## src/rtl/stack_unit.sv

```systemverilog
// stack_unit: operand stack for the stack-machine datapath.
// Executes push/pop/tos strobes with a registered top-of-stack output.
// Tracks occupancy and traps overflow/underflow into a sticky FAULT state.
// Optional feature macro: STACK_BYPASS_EN forwards din to dout on tos+push.
module stack_unit #(
   parameter int DATA_W = 8,
   parameter int DEPTH  = 16,
   parameter int PTR_W  = 4
) (
   input  logic              clk,
   input  logic              reset,
   input  logic              push,
   input  logic              pop,
   input  logic              tos,
   input  logic [DATA_W-1:0] din,
   input  logic              clr_err,
   output logic [DATA_W-1:0] dout,
   output logic [PTR_W:0]    count,
   output logic              empty,
   output logic              full,
   output logic              ovf,
   output logic              unf,
   output logic              fault
);

`ifdef STACK_BYPASS_EN
   localparam bit BYPASS = 1'b1;
`else
   localparam bit BYPASS = 1'b0;
`endif

   localparam logic [1:0] ST_EMPTY   = 2'd0;
   localparam logic [1:0] ST_PARTIAL = 2'd1;
   localparam logic [1:0] ST_FULL    = 2'd2;
   localparam logic [1:0] ST_FAULT   = 2'd3;

   localparam logic [PTR_W:0] DEPTH_C = (PTR_W+1)'(DEPTH);

   logic [DATA_W-1:0] mem_q [DEPTH];
   logic [PTR_W:0]    sp_q, sp_d;
   logic [1:0]        state_q, state_d;
   logic [DATA_W-1:0] dout_q, dout_d;
   logic              ovf_q, ovf_d;
   logic              unf_q, unf_d;
   logic              wr_en;
   logic [PTR_W-1:0]  wr_idx;
   logic [PTR_W-1:0]  top_idx;
   logic              is_empty, is_full;
   logic              ovf_evt, unf_evt;

   // Occupancy-derived state used when leaving FAULT or after a legal op.
   function automatic logic [1:0] state_for(input logic [PTR_W:0] n);
      if (n == '0)
         return ST_EMPTY;
      else if (n == DEPTH_C)
         return ST_FULL;
      else
         return ST_PARTIAL;
   endfunction

   assign top_idx  = PTR_W'(sp_q - 1'b1);
   assign is_empty = (sp_q == '0);
   assign is_full  = (sp_q == DEPTH_C);

   // A push that cannot land (full, no paired pop) is an overflow; any pop
   // or a tos with nothing to read (unless bypass supplies din) underflows.
   assign ovf_evt = push & ~pop & is_full;
   assign unf_evt = is_empty & (pop | (tos & ~(BYPASS & push)));

   // Next-state logic: clr_err first, then FAULT freeze, then error trap,
   // otherwise the normal push/pop/replace and tos read.
   always_comb begin
      sp_d    = sp_q;
      state_d = state_q;
      dout_d  = dout_q;
      ovf_d   = ovf_q;
      unf_d   = unf_q;
      wr_en   = 1'b0;
      wr_idx  = sp_q[PTR_W-1:0];

      if (clr_err) begin
         ovf_d   = 1'b0;
         unf_d   = 1'b0;
         state_d = state_for(sp_q);
      end else if (state_q == ST_FAULT) begin
         // Stack frozen; tos may still read a valid top.
         if (tos && !is_empty)
            dout_d = mem_q[top_idx];
      end else if (ovf_evt || unf_evt) begin
         // Offending operation blocked; sp and array stay put.
         ovf_d   = ovf_q | ovf_evt;
         unf_d   = unf_q | unf_evt;
         state_d = ST_FAULT;
         if (tos && !is_empty)
            dout_d = mem_q[top_idx];
      end else begin
         if (push && pop) begin
            wr_en  = 1'b1;
            wr_idx = top_idx;
         end else if (push) begin
            wr_en = 1'b1;
            sp_d  = sp_q + 1'b1;
         end else if (pop) begin
            sp_d = sp_q - 1'b1;
         end
         if (tos)
            dout_d = (BYPASS && push) ? din : mem_q[top_idx];
         state_d = state_for(sp_d);
      end
   end

   // Control and output registers with synchronous active-low reset.
   always_ff @(posedge clk) begin
      if (!reset) begin
         sp_q    <= '0;
         state_q <= ST_EMPTY;
         dout_q  <= '0;
         ovf_q   <= 1'b0;
         unf_q   <= 1'b0;
      end else begin
         sp_q    <= sp_d;
         state_q <= state_d;
         dout_q  <= dout_d;
         ovf_q   <= ovf_d;
         unf_q   <= unf_d;
      end
   end

   // Stack storage; not reset, and writes are dropped during reset.
   always_ff @(posedge clk) begin
      if (reset && wr_en)
         mem_q[wr_idx] <= din;
   end

   assign dout  = dout_q;
   assign count = sp_q;
   assign empty = is_empty;
   assign full  = is_full;
   assign ovf   = ovf_q;
   assign unf   = unf_q;
   assign fault = (state_q == ST_FAULT);

endmodule

```

## config.mk

```make
export PLATFORM = ihp-sg13g2
export DESIGN_NAME = stack_unit
export DESIGN_NICKNAME = d
export VERILOG_FILES = /design/src/rtl/stack_unit.sv
export SDC_FILE = /design/constraint.sdc
export NUM_CORES = 1
export LEC_CHECK = 0
export BUFFER_PORTS_ARGS = -buffer_cell sg13g2_buf_2
export CORE_MARGIN = 22
export CORE_UTILIZATION = 30
export CTS_CLUSTER_DIAMETER = 150
export DETAILED_ROUTE_END_ITERATION = 7
export SYNTH_ARGS = -nofsm -noshare
export SYNTH_HDL_FRONTEND = slang
export SYNTH_SLANG_ARGS = --single-unit
```

## constraint.sdc

```tcl
create_clock -name clk -period 2 [get_ports clk]
set_clock_uncertainty 0.15 [all_clocks]
set_input_delay 0.2 -clock clk [delete_from_list [all_inputs] [get_ports clk]]
set_output_delay 0.2 -clock clk [all_outputs]
set_load 0.005 [all_outputs]
```

==> results of run 1 <==
-- worst min-delay path: stages --
cell,delay (ps)
buf_2,70
inv_1,40
a21oi_1,110
a21oi_1,90
-- area by class of cell --
class                      instances  area (um^2)
multi-input combinational        437         5588
clock inverter                    15        81.65
timing repair buffer             124         1092
fill                            2719        27310
inverter                          13        76.20
clock buffer                      49         1504
tie                              145         1052
sequential                       145         7103
-- per-stage QoR --
stage / total power, uW / setup WS [ps] / instances / hold slack (ps)
finish: 8458 / 98.48 / 928 / 54.42
global route: 8709 / 25.91 / 928 / 43.97
detailed placement: 4999 / -9.803 / 854 / 131.1
CTS: 8477 / 33.08 / 928 / 27.63
global placement: 4990 / -33.50 / 854 / 131.3
floorplan: 4791 / 344.0 / 809 / 119.3
-- what timing repair did --
action	4_1_cts	5_1_grt
pin swaps	0	0
endpoints found under the hold margin	33	0
setup buffers	0	0
hold buffers	10	0
gates resized for setup	1	3
endpoints found under the setup margin	5	10
-- logic make-up after synthesis --
| kind of cell | Yosys count | share of synthesized area [%] |
|---|---|---|
| compound gates | 144 | 10.98 |
| xor+xnor | 7 | 0.7596 |
| buf+inv | 82 | 5.168 |
| flops | 145 | 53.10 |
| mux | 140 | 20.33 |
| other cells | 1 | 0.05425 |
| simple gates | 146 | 9.603 |
-- where the power goes --
part | internal (uW) | switching (uW)
registers | 4240 | 90.9
clock network | 2390 | 1080
logic | 300 | 352
-- cells in the final DEF, fill, tap and decap left out, drive strengths merged --
cell,count
and4,1
nand2b,27
nand3,17
nand2,23
buf,163
a21oi,49
a22oi,17
xnor2,7
nand3b,4
dlygate4sd3,10
or4,2
nand4,2
tiehi,145
and2,5
inv,28
a221oi,17
or2,12
mux4,9
nor3,4
a21o,11
dfrbpq,145
o21ai,50
nor2,40
nor2b,2
and3,1
mux2,131
nor4,6
-- routing by layer --
| metal | part of all wire [%] | wire length (um) | vias to the layer above | GRT usage (%) |
|---|---|---|---|---|
| Metal1 | - | - | 2850 | - |
| Metal2 | 47 | 13200 | 2597 | 13.34 |
| Metal3 | 49 | 13560 | 164 | 10.05 |
| Metal4 | 4.1 | 1144 | 2 | 0.1611 |
| Metal5 | 0.050 | 14 | - | 0 |
-- flip-flops by register name (all words and copies together), names as in the netlist --
signal   flops
mem_q      128
unf          1
ovf          1
state_q      2
dout         8
count        5
-- Yosys cell counts, types with 12 or more instances --
cell type / number
mux2_1: 131
or2_1: 12
a22oi_1: 17
a21oi_1: 49
nand2b_1: 27
nand2_1: 22
nor2_1: 40
a221oi_1: 17
buf_2: 14
o21ai_1: 50
dfrbpq_1: 145
nand3_1: 17
buf_1: 49
inv_1: 12
-- final timing paths --
path | endpoint | slack, ps | depth (start not counted)
max | mem_q[13][1] | 100 | 8
min | dout[4] | 50 | 4
max reg2reg | mem_q[13][1] | 100 | 8
min reg2reg | unf | 130 | 2
==> results_dict.tcl, run 1 <==
set metrics [dict create \
    status "finished with violations" \
    violations "max-fanout violations" \
    grt_start_max_net_pins 17 \
    routedWlPerCell_um 30.09 \
    max_stage_delay_ps 240 \
    fmax_mhz 525.9 \
    fin_tns_setup_ps 0 \
    cp_num_buf_inv 4 \
    seq_area_frac_synth_pct 53.10 \
    cp_top_family "buffers and inverters" \
    critPathMaxFanout 8 \
    first_pass_iters 4 \
    design_area_um2 16500 \
    cp-end-kind "flip-flop" \
    cap_violations 0 \
    remaining_drc_errors 0 \
    vdd_drop_max_uv 5864 \
    htree_levels 5 \
    worst_pin_slew_ps 393.8 \
    numCtsBuffers 49 \
    cellLeakagePower_uw 1.801 \
    synth_ff_type "dfrbpq_1" \
    drive_gt1_share_pct 10.67 \
    synthTopCellsByArea "dfrbpq_1, mux2_1, o21ai_1, a21oi_1, buf_1" \
    setup_viol 0 \
    worst_hold_startpoint "tos" \
    yosysTopAreaCellShare_pct 53.10 \
    finalWirelength_um 27920 \
    grt_pass1_vias 5968 \
    clk_pin_slew_ps 30 \
    gp_congestion 0.5197 \
    cts_sinks 145 \
    cts_root_buf "buf_8" \
    cp.required_ps 2100 \
    die_w_um 255.2 \
    cp.arrival_ps 2000 \
    path_class "reg2reg" \
    rr_startpoint "count[1]" \
    rsz0062_at_grt "false" \
    antenna_cells 0 \
    grt_pass1_wl_um 42350 \
    dieArea_um2 65110 \
    grt_usage_pct 5.808 \
    setup.worst_path.start "count[1]" \
    fin_crit_ps 1902 \
    via_count 5613 \
    grt-ovfl-total 0 \
    maxSlewHeadroom_pct 84.29 \
    synthToLayoutAreaGrowth_pct 23.33 \
    cp-start-kind "flip-flop" \
    ys_ff_latch 145 \
    placed_area_um2 14730 \
    core_area_um2 43810 \
    slew_viol_final 0 \
    synth_area_um2 13380 \
    final_hold_viol_count 0 \
    antenna_found_initial 0 \
    worstPathCellList "buf_1 > buf_2 > inv_1 > nor4_2 > a21oi_1 > nor4_2 > buf_1 > mux2_1" \
    synth_top_cell_by_area "dfrbpq_1" \
    cts_tree "done" \
    drt-initial-drc-count 250 \
    start_util_pct 30.54 \
    synthCells 665 \
    clk_path_buf_depth 3 \
    avgSynthCellArea_um2 20.12 \
    cp_slowest_cell "dfrbpq_1" \
    io_buffers 31 \
    yosysWarnings 1 \
    rows 55 \
    synth.distinct_cells 32 \
    finalNetCount 929 \
    hp-class "in2reg" \
    design.portCount 32 \
    post-route-period-util_pct 95.08 \
    power_density_nw_per_um2 512.6 \
    n_tap_cell 0 \
    final_util_pct 37.66 \
    clk-insertion-delay-late_ps 370 \
    drv_fanout 1 \
    die_h_um 255.2 \
    via_per_inst 6.048 \
    dpl.hpwl_um 20600 \
    ant_nets 0 \
]
Note: power is estimated with default switching activity, not from simulation.
==> inputs of run 2 (changes only) <==
--- a/config.mk
+++ b/config.mk
@@ -7,7 +7,7 @@
 export LEC_CHECK = 0
 export BUFFER_PORTS_ARGS = -buffer_cell sg13g2_buf_2
 export CORE_MARGIN = 22
-export CORE_UTILIZATION = 30
+export CORE_UTILIZATION = 36
 export CTS_CLUSTER_DIAMETER = 150
 export DETAILED_ROUTE_END_ITERATION = 7
 export SYNTH_ARGS = -nofsm -noshare
==> constraint.sdc (replaced) <==
create_clock -name clk -period 2 [get_ports clk]
set_clock_uncertainty 0.15 [all_clocks]
set_input_delay 0.6 -clock clk [delete_from_list [all_inputs] [get_ports clk]]
set_output_delay 0.6 -clock clk [all_outputs]
set_load 0.005 [all_outputs]
==> run 2 against run 1 <==
The flow still finishes with violations (max-fanout violations). Combinational power increased by 2%. Routed wire length shrank 4.2%. Clock power barely moved. Sequential cell count is the same. Critical endpoint is now empty. Register-to-register slack gained 40 ps.
==> results_dict.tcl, run 2 (same netlist as run 1, synthesis figures left out) <==
set metrics [dict create \
    grt_pass1_wl_um 41000 \
    rsz0062_at_grt "false" \
    status "finished with violations" \
    gp_congestion 0.4940 \
    hp-class "reg2reg" \
    reg2reg_depth 7 \
    start_util_pct 36.77 \
    wl_metal4_um 779 \
    first_pass_iters 4 \
    antenna_found_initial 0 \
    design.portCount 32 \
    die_h_um 236.8 \
    rows 50 \
    maxSlewHeadroom_pct 88.83 \
    n_tap_cell 0 \
    rr_startpoint "count[2]" \
    violations "max-fanout violations" \
    metal3_usage_pct 11.01 \
    drv_fanout 1 \
    largest_register "mem_q" \
    grt_usage_pct 6.551 \
    cp.arrival_ps 1130 \
    final_util_pct 46.13 \
    path_class "reg2out" \
    cp-start-kind "flip-flop" \
    ant_nets 0 \
    htree_levels 5 \
    hold_end "ovf" \
    via_count 5549 \
    grt_start_max_net_pins 17 \
    dp_slack_ps -59.16 \
    grt_pass1_vias 5846 \
    core_area_um2 36380 \
    slew_viol_final 0 \
    final_hold_viol_count 0 \
    antenna_cells 0 \
    reg2reg_slack_ps 140 \
    grt-ovfl-total 0 \
    final_cell_mix "dfrbpq_1, tiehi, mux2_1, buf_1, o21ai_1" \
    worst_pin_slew_ps 280.0 \
    clk-insertion-delay-late_ps 380 \
    dpl.hpwl_um 20130 \
    critPathMaxFanout 5 \
    cp.required_ps 1250 \
    fillers 2071 \
    wl_metal2_um 13350 \
    fin_crit_ps 1884 \
    numCtsBuffers 49 \
    worst_hold_startpoint "ovf" \
    cts_sinks 145 \
    setup_viol 0 \
    min_path_cells 2 \
    finalNetCount 949 \
    cp_slowest_cell "dfrbpq_1" \
    dieArea_um2 56060 \
    clk_path_buf_depth 3 \
    drt-initial-drc-count 218 \
    via_per_inst 5.853 \
    cellLeakagePower_uw 1.335 \
    largest_reg_flops 128 \
    cap_violations 0 \
    cts_tree "done" \
    synthToLayoutAreaGrowth_pct 25.46 \
    clk_pin_slew_ps 20 \
    fmax_mhz 530.8 \
    cp-end-kind "output pin" \
    use_metal4_pct 0.2055 \
    route.metal3.wl_um 12630 \
    grt.metal2_usage_pct 15.47 \
    rr_endpoint "mem_q[14][7]" \
    timing.final.ws_setup_ps 116.0 \
    routedWlPerCell_um 28.22 \
    drive_gt1_share_pct 12.24 \
    vdd_drop_max_uv 11820 \
    remaining_drc_errors 0 \
    finalWirelength_um 26760 \
    power_density_nw_per_um2 503.3 \
    post-route-period-util_pct 94.20 \
    top_usage_layer "Metal2" \
    max_stage_delay_ps 220 \
    worstPathCellList "nor4_2 > buf_1 > nand2_2 > inv_4 > buf_2" \
    die_w_um 236.8 \
    cts_root_buf "buf_8" \
    io_buffers 31 \
]
## run 2: changes by cell type in the layout (fill, tap and decap cells not counted), sizes merged
cell / delta
dlygate4sd3: -10
buf: +30
## run 2: critical path: cells and delay by family, from the launching register on
| kind | cells | cell delay [ps] |
|---|---|---|
| flops | 1 | 220 |
| buf+inv | 3 | 250 |
| simple gates | 2 | 290 |
## run 2: worst max path at each step
stage	start	endpoint	slack, ps	cells after the start
finish	count[1]	empty	120	5
global route	count[1]	full	10	5
CTS	count[2]	full	50	5
detailed placement	clr_err	mem_q[14][7]	-60	8
global placement	clr_err	mem_q[14][2]	-80	8
floorplan	push	mem_q[13][0]	5	9
## run 2: timing repair
item                       CTS  global route
setup endpoints to repair    1             2
hold buffers                 0             0
gates resized for setup      1             2
setup buffers                0             2
pin swaps                    0             1
## run 2: cell type report
cell class / count / area [um^2] / share of cell area [%]
clock inverters: 15 / 81.65 / 0.4865
multi-input cells: 437 / 5576 / 33.22
inverters: 13 / 78.02 / 0.4649
tie cells: 145 / 1052 / 6.270
clock buffers: 49 / 1504 / 8.962
repair buffers: 144 / 1388 / 8.270
flip-flops and latches: 145 / 7103 / 42.32
## run 2: through the flow
stage	power, uW	std cells	hold slack [ps]	cell area, um^2	setup TNS, ps
after floorplan	4791	809	119.3	14420	0
after global placement	5004	882	126.5	15170	-1728
after detailed placement	5012	882	123.6	15170	-1143
after CTS	8469	946	130.3	16760	0
after global routing	8704	948	140.1	16780	0
final	8446	948	127.1	16780	0
## run 2: per-layer routing
layer	part of all wire [%]	vias up
Metal2	50	2531
Metal3	47	114
Metal1	-	2904
Metal5	0	-
Metal4	2.9	0
## run 2: power by group
group / total (uW) / switching (uW) / internal, uW
Clock: 3450 / 1060 / 2390
Combinational: 662 / 352 / 311
Sequential: 4330 / 85.3 / 4240
==> inputs of run 3 (changes only) <==
==> constraint.sdc (replaced) <==
create_clock -name clk -period 2.3 [get_ports clk]
set_clock_uncertainty 0.15 [all_clocks]
set_input_delay 0.69 -clock clk [delete_from_list [all_inputs] [get_ports clk]]
set_output_delay 0.69 -clock clk [all_outputs]
set_load 0.005 [all_outputs]
==> run 3 against run 2 <==
Setup slack better by 68 ps. Non-clock buffer count down 31. Critical path depth stayed put. Register-to-register slack improved by 180 ps. The flow still finishes with violations (max-fanout violations). Worst hold slack better by 1.4 ps. Sequential power fell by 13%. Power shrank 13%. Critical endpoint is now full. Global-route usage is 0.11 points lower. Largest cell class unchanged. Routed wire length decreased by 1.9%. Die area unchanged.
==> results_dict.tcl, run 3 (same netlist as run 1, synthesis figures left out) <==
set metrics [dict create \
    via_count 5429 \
    setup.worst_path.start "count[0]" \
    n_tap_cell 0 \
    synthToLayoutAreaGrowth_pct 22.26 \
    final_cell_mix "dfrbpq_1, tiehi, mux2_1, buf_1, o21ai_1" \
    cp-start-kind "flip-flop" \
    dp_slack_ps 87.91 \
    worst_pin_slew_ps 375.4 \
    postCtsHoldBufs 0 \
    antenna_cells 0 \
    fin_tns_setup_ps 0 \
    first_pass_iters 5 \
    dieArea_um2 56060 \
    reg2reg_slack_ps 320 \
    fmax_mhz 472.6 \
    vdd_drop_max_uv 7574 \
    io_buffers 31 \
    ant_nets 0 \
    multi_input_area_um2 5576 \
    drv_fanout 1 \
    worst-path-stages 5 \
    fillers 2121 \
    final_hold_viol_count 0 \
    p_total_uw 7308 \
    cp.arrival_ps 1280 \
    timing.final.ws_setup_ps 184.0 \
    numCtsBuffers 49 \
    critPathMaxFanout 8 \
    max_stage_delay_ps 250 \
    violations "max-fanout violations" \
    cts.repair.resized 0 \
    antenna_found_initial 0 \
    status "finished with violations" \
    rr_startpoint "count[1]" \
    cp_top_family "buffers and inverters" \
    largest_reg_flops 128 \
    largest_register "mem_q" \
    cap_violations 0 \
    cellLeakagePower_uw 1.352 \
    cts_root_buf "buf_8" \
    cp_slowest_cell "dfrbpq_1" \
    path_class "reg2out" \
    design.portCount 32 \
    start_util_pct 36.77 \
    die_h_um 236.8 \
    cp-end-kind "output pin" \
    rows 50 \
    dpl.hpwl_um 19440 \
    reg2reg_depth 9 \
    final_util_pct 44.96 \
    finalNetCount 918 \
    fin_crit_ps 2116 \
    grt_start_max_net_pins 17 \
    clk_pin_slew_ps 20 \
    power_density_nw_per_um2 446.9 \
    setup_viol 0 \
    cts_sinks 145 \
    grt_pass1_vias 5735 \
    drive_gt1_share_pct 10.80 \
    gp_congestion 0.4838 \
    seqCellArea_um2 7103 \
    post-route-period-util_pct 92.00 \
    clk_path_buf_depth 3 \
    maxSlewHeadroom_pct 85.03 \
    remaining_drc_errors 0 \
    rsz0062_at_grt "false" \
    drt-initial-drc-count 240 \
    cts_tree "done" \
    rr_endpoint "dout[7]" \
    routedWlPerCell_um 28.62 \
    htree_levels 5 \
    cp.required_ps 1460 \
    die_w_um 236.8 \
    finalWirelength_um 26240 \
    grt_usage_pct 6.438 \
    slew_viol_final 0 \
    grt-ovfl-total 0 \
    via_per_inst 5.920 \
    worstPathCellList "nor4_2 > buf_1 > nand2_1 > inv_1 > buf_2" \
    cp-endpoint "full" \
    clk-insertion-delay-late_ps 370 \
    hp-class "reg2reg" \
    cp_num_buf_inv 3 \
    postCtsSetupBuffers 0 \
    hold_ws_ps 128.5 \
    grt_pass1_wl_um 40610 \
    core_area_um2 36380 \
]
-- run 3: cell types whose count changed in the layout (fill, tap and decap cells not counted) --
cell / previous run / this run
buf_1: 82 / 67
buf_2: 43 / 37
buf_4: 5 / 8
buf_8: 47 / 34
inv_1: 26 / 27
inv_2: 1 / 0
-- run 3: layer usage --
layer | GRT usage (%) | vias to the layer above | wire length (um)
Metal4 | 0.1344 | 11 | 1191
Metal1 | - | 2847 | -
Metal2 | 14.92 | 2423 | 12520
Metal5 | 0 | - | 54
Metal3 | 11.10 | 148 | 12480
-- run 3: worst min-delay path by stage --
stage / endpoint / cells after the start / slack, ps / from
2_1_floorplan: ovf / 2 / 120 / ovf
3_3_place_gp: unf / 2 / 130 / unf
3_5_place_dp: ovf / 2 / 130 / ovf
4_1_cts: ovf / 2 / 140 / ovf
5_1_grt: ovf / 2 / 160 / ovf
6_report: ovf / 2 / 130 / ovf
-- run 3: layout make-up --
type                    instances  share of cell area [%]
clock buffers                  49                   9.197
flip-flops and latches        145                   43.43
clock inverters                15                  0.4992
multi-input cells             437                   34.09
tie cells                     145                   6.434
repair buffers                113                   5.880
inverters                      13                  0.4659
-- run 3: power by group --
part / internal (uW) / total, uW / switching, uW
logic: 251 / 544 / 293
registers: 3690 / 3770 / 80.0
clock network: 2080 / 2990 / 912
-- run 3: through the flow --
step	instance area (um^2)	std cells
floorplan	14420	809
global placement	14770	853
detailed placement	14770	853
CTS	16360	917
global route	16360	917
finish	16360	917
-- run 3: worst min-delay path, delay by kind of cell (launching register included) --
family / cells / cell delay (ps)
AND/OR/NAND/NOR: 1 / 30
AO/OA/AOI/OAI: 1 / 40
flip-flops: 1 / 170
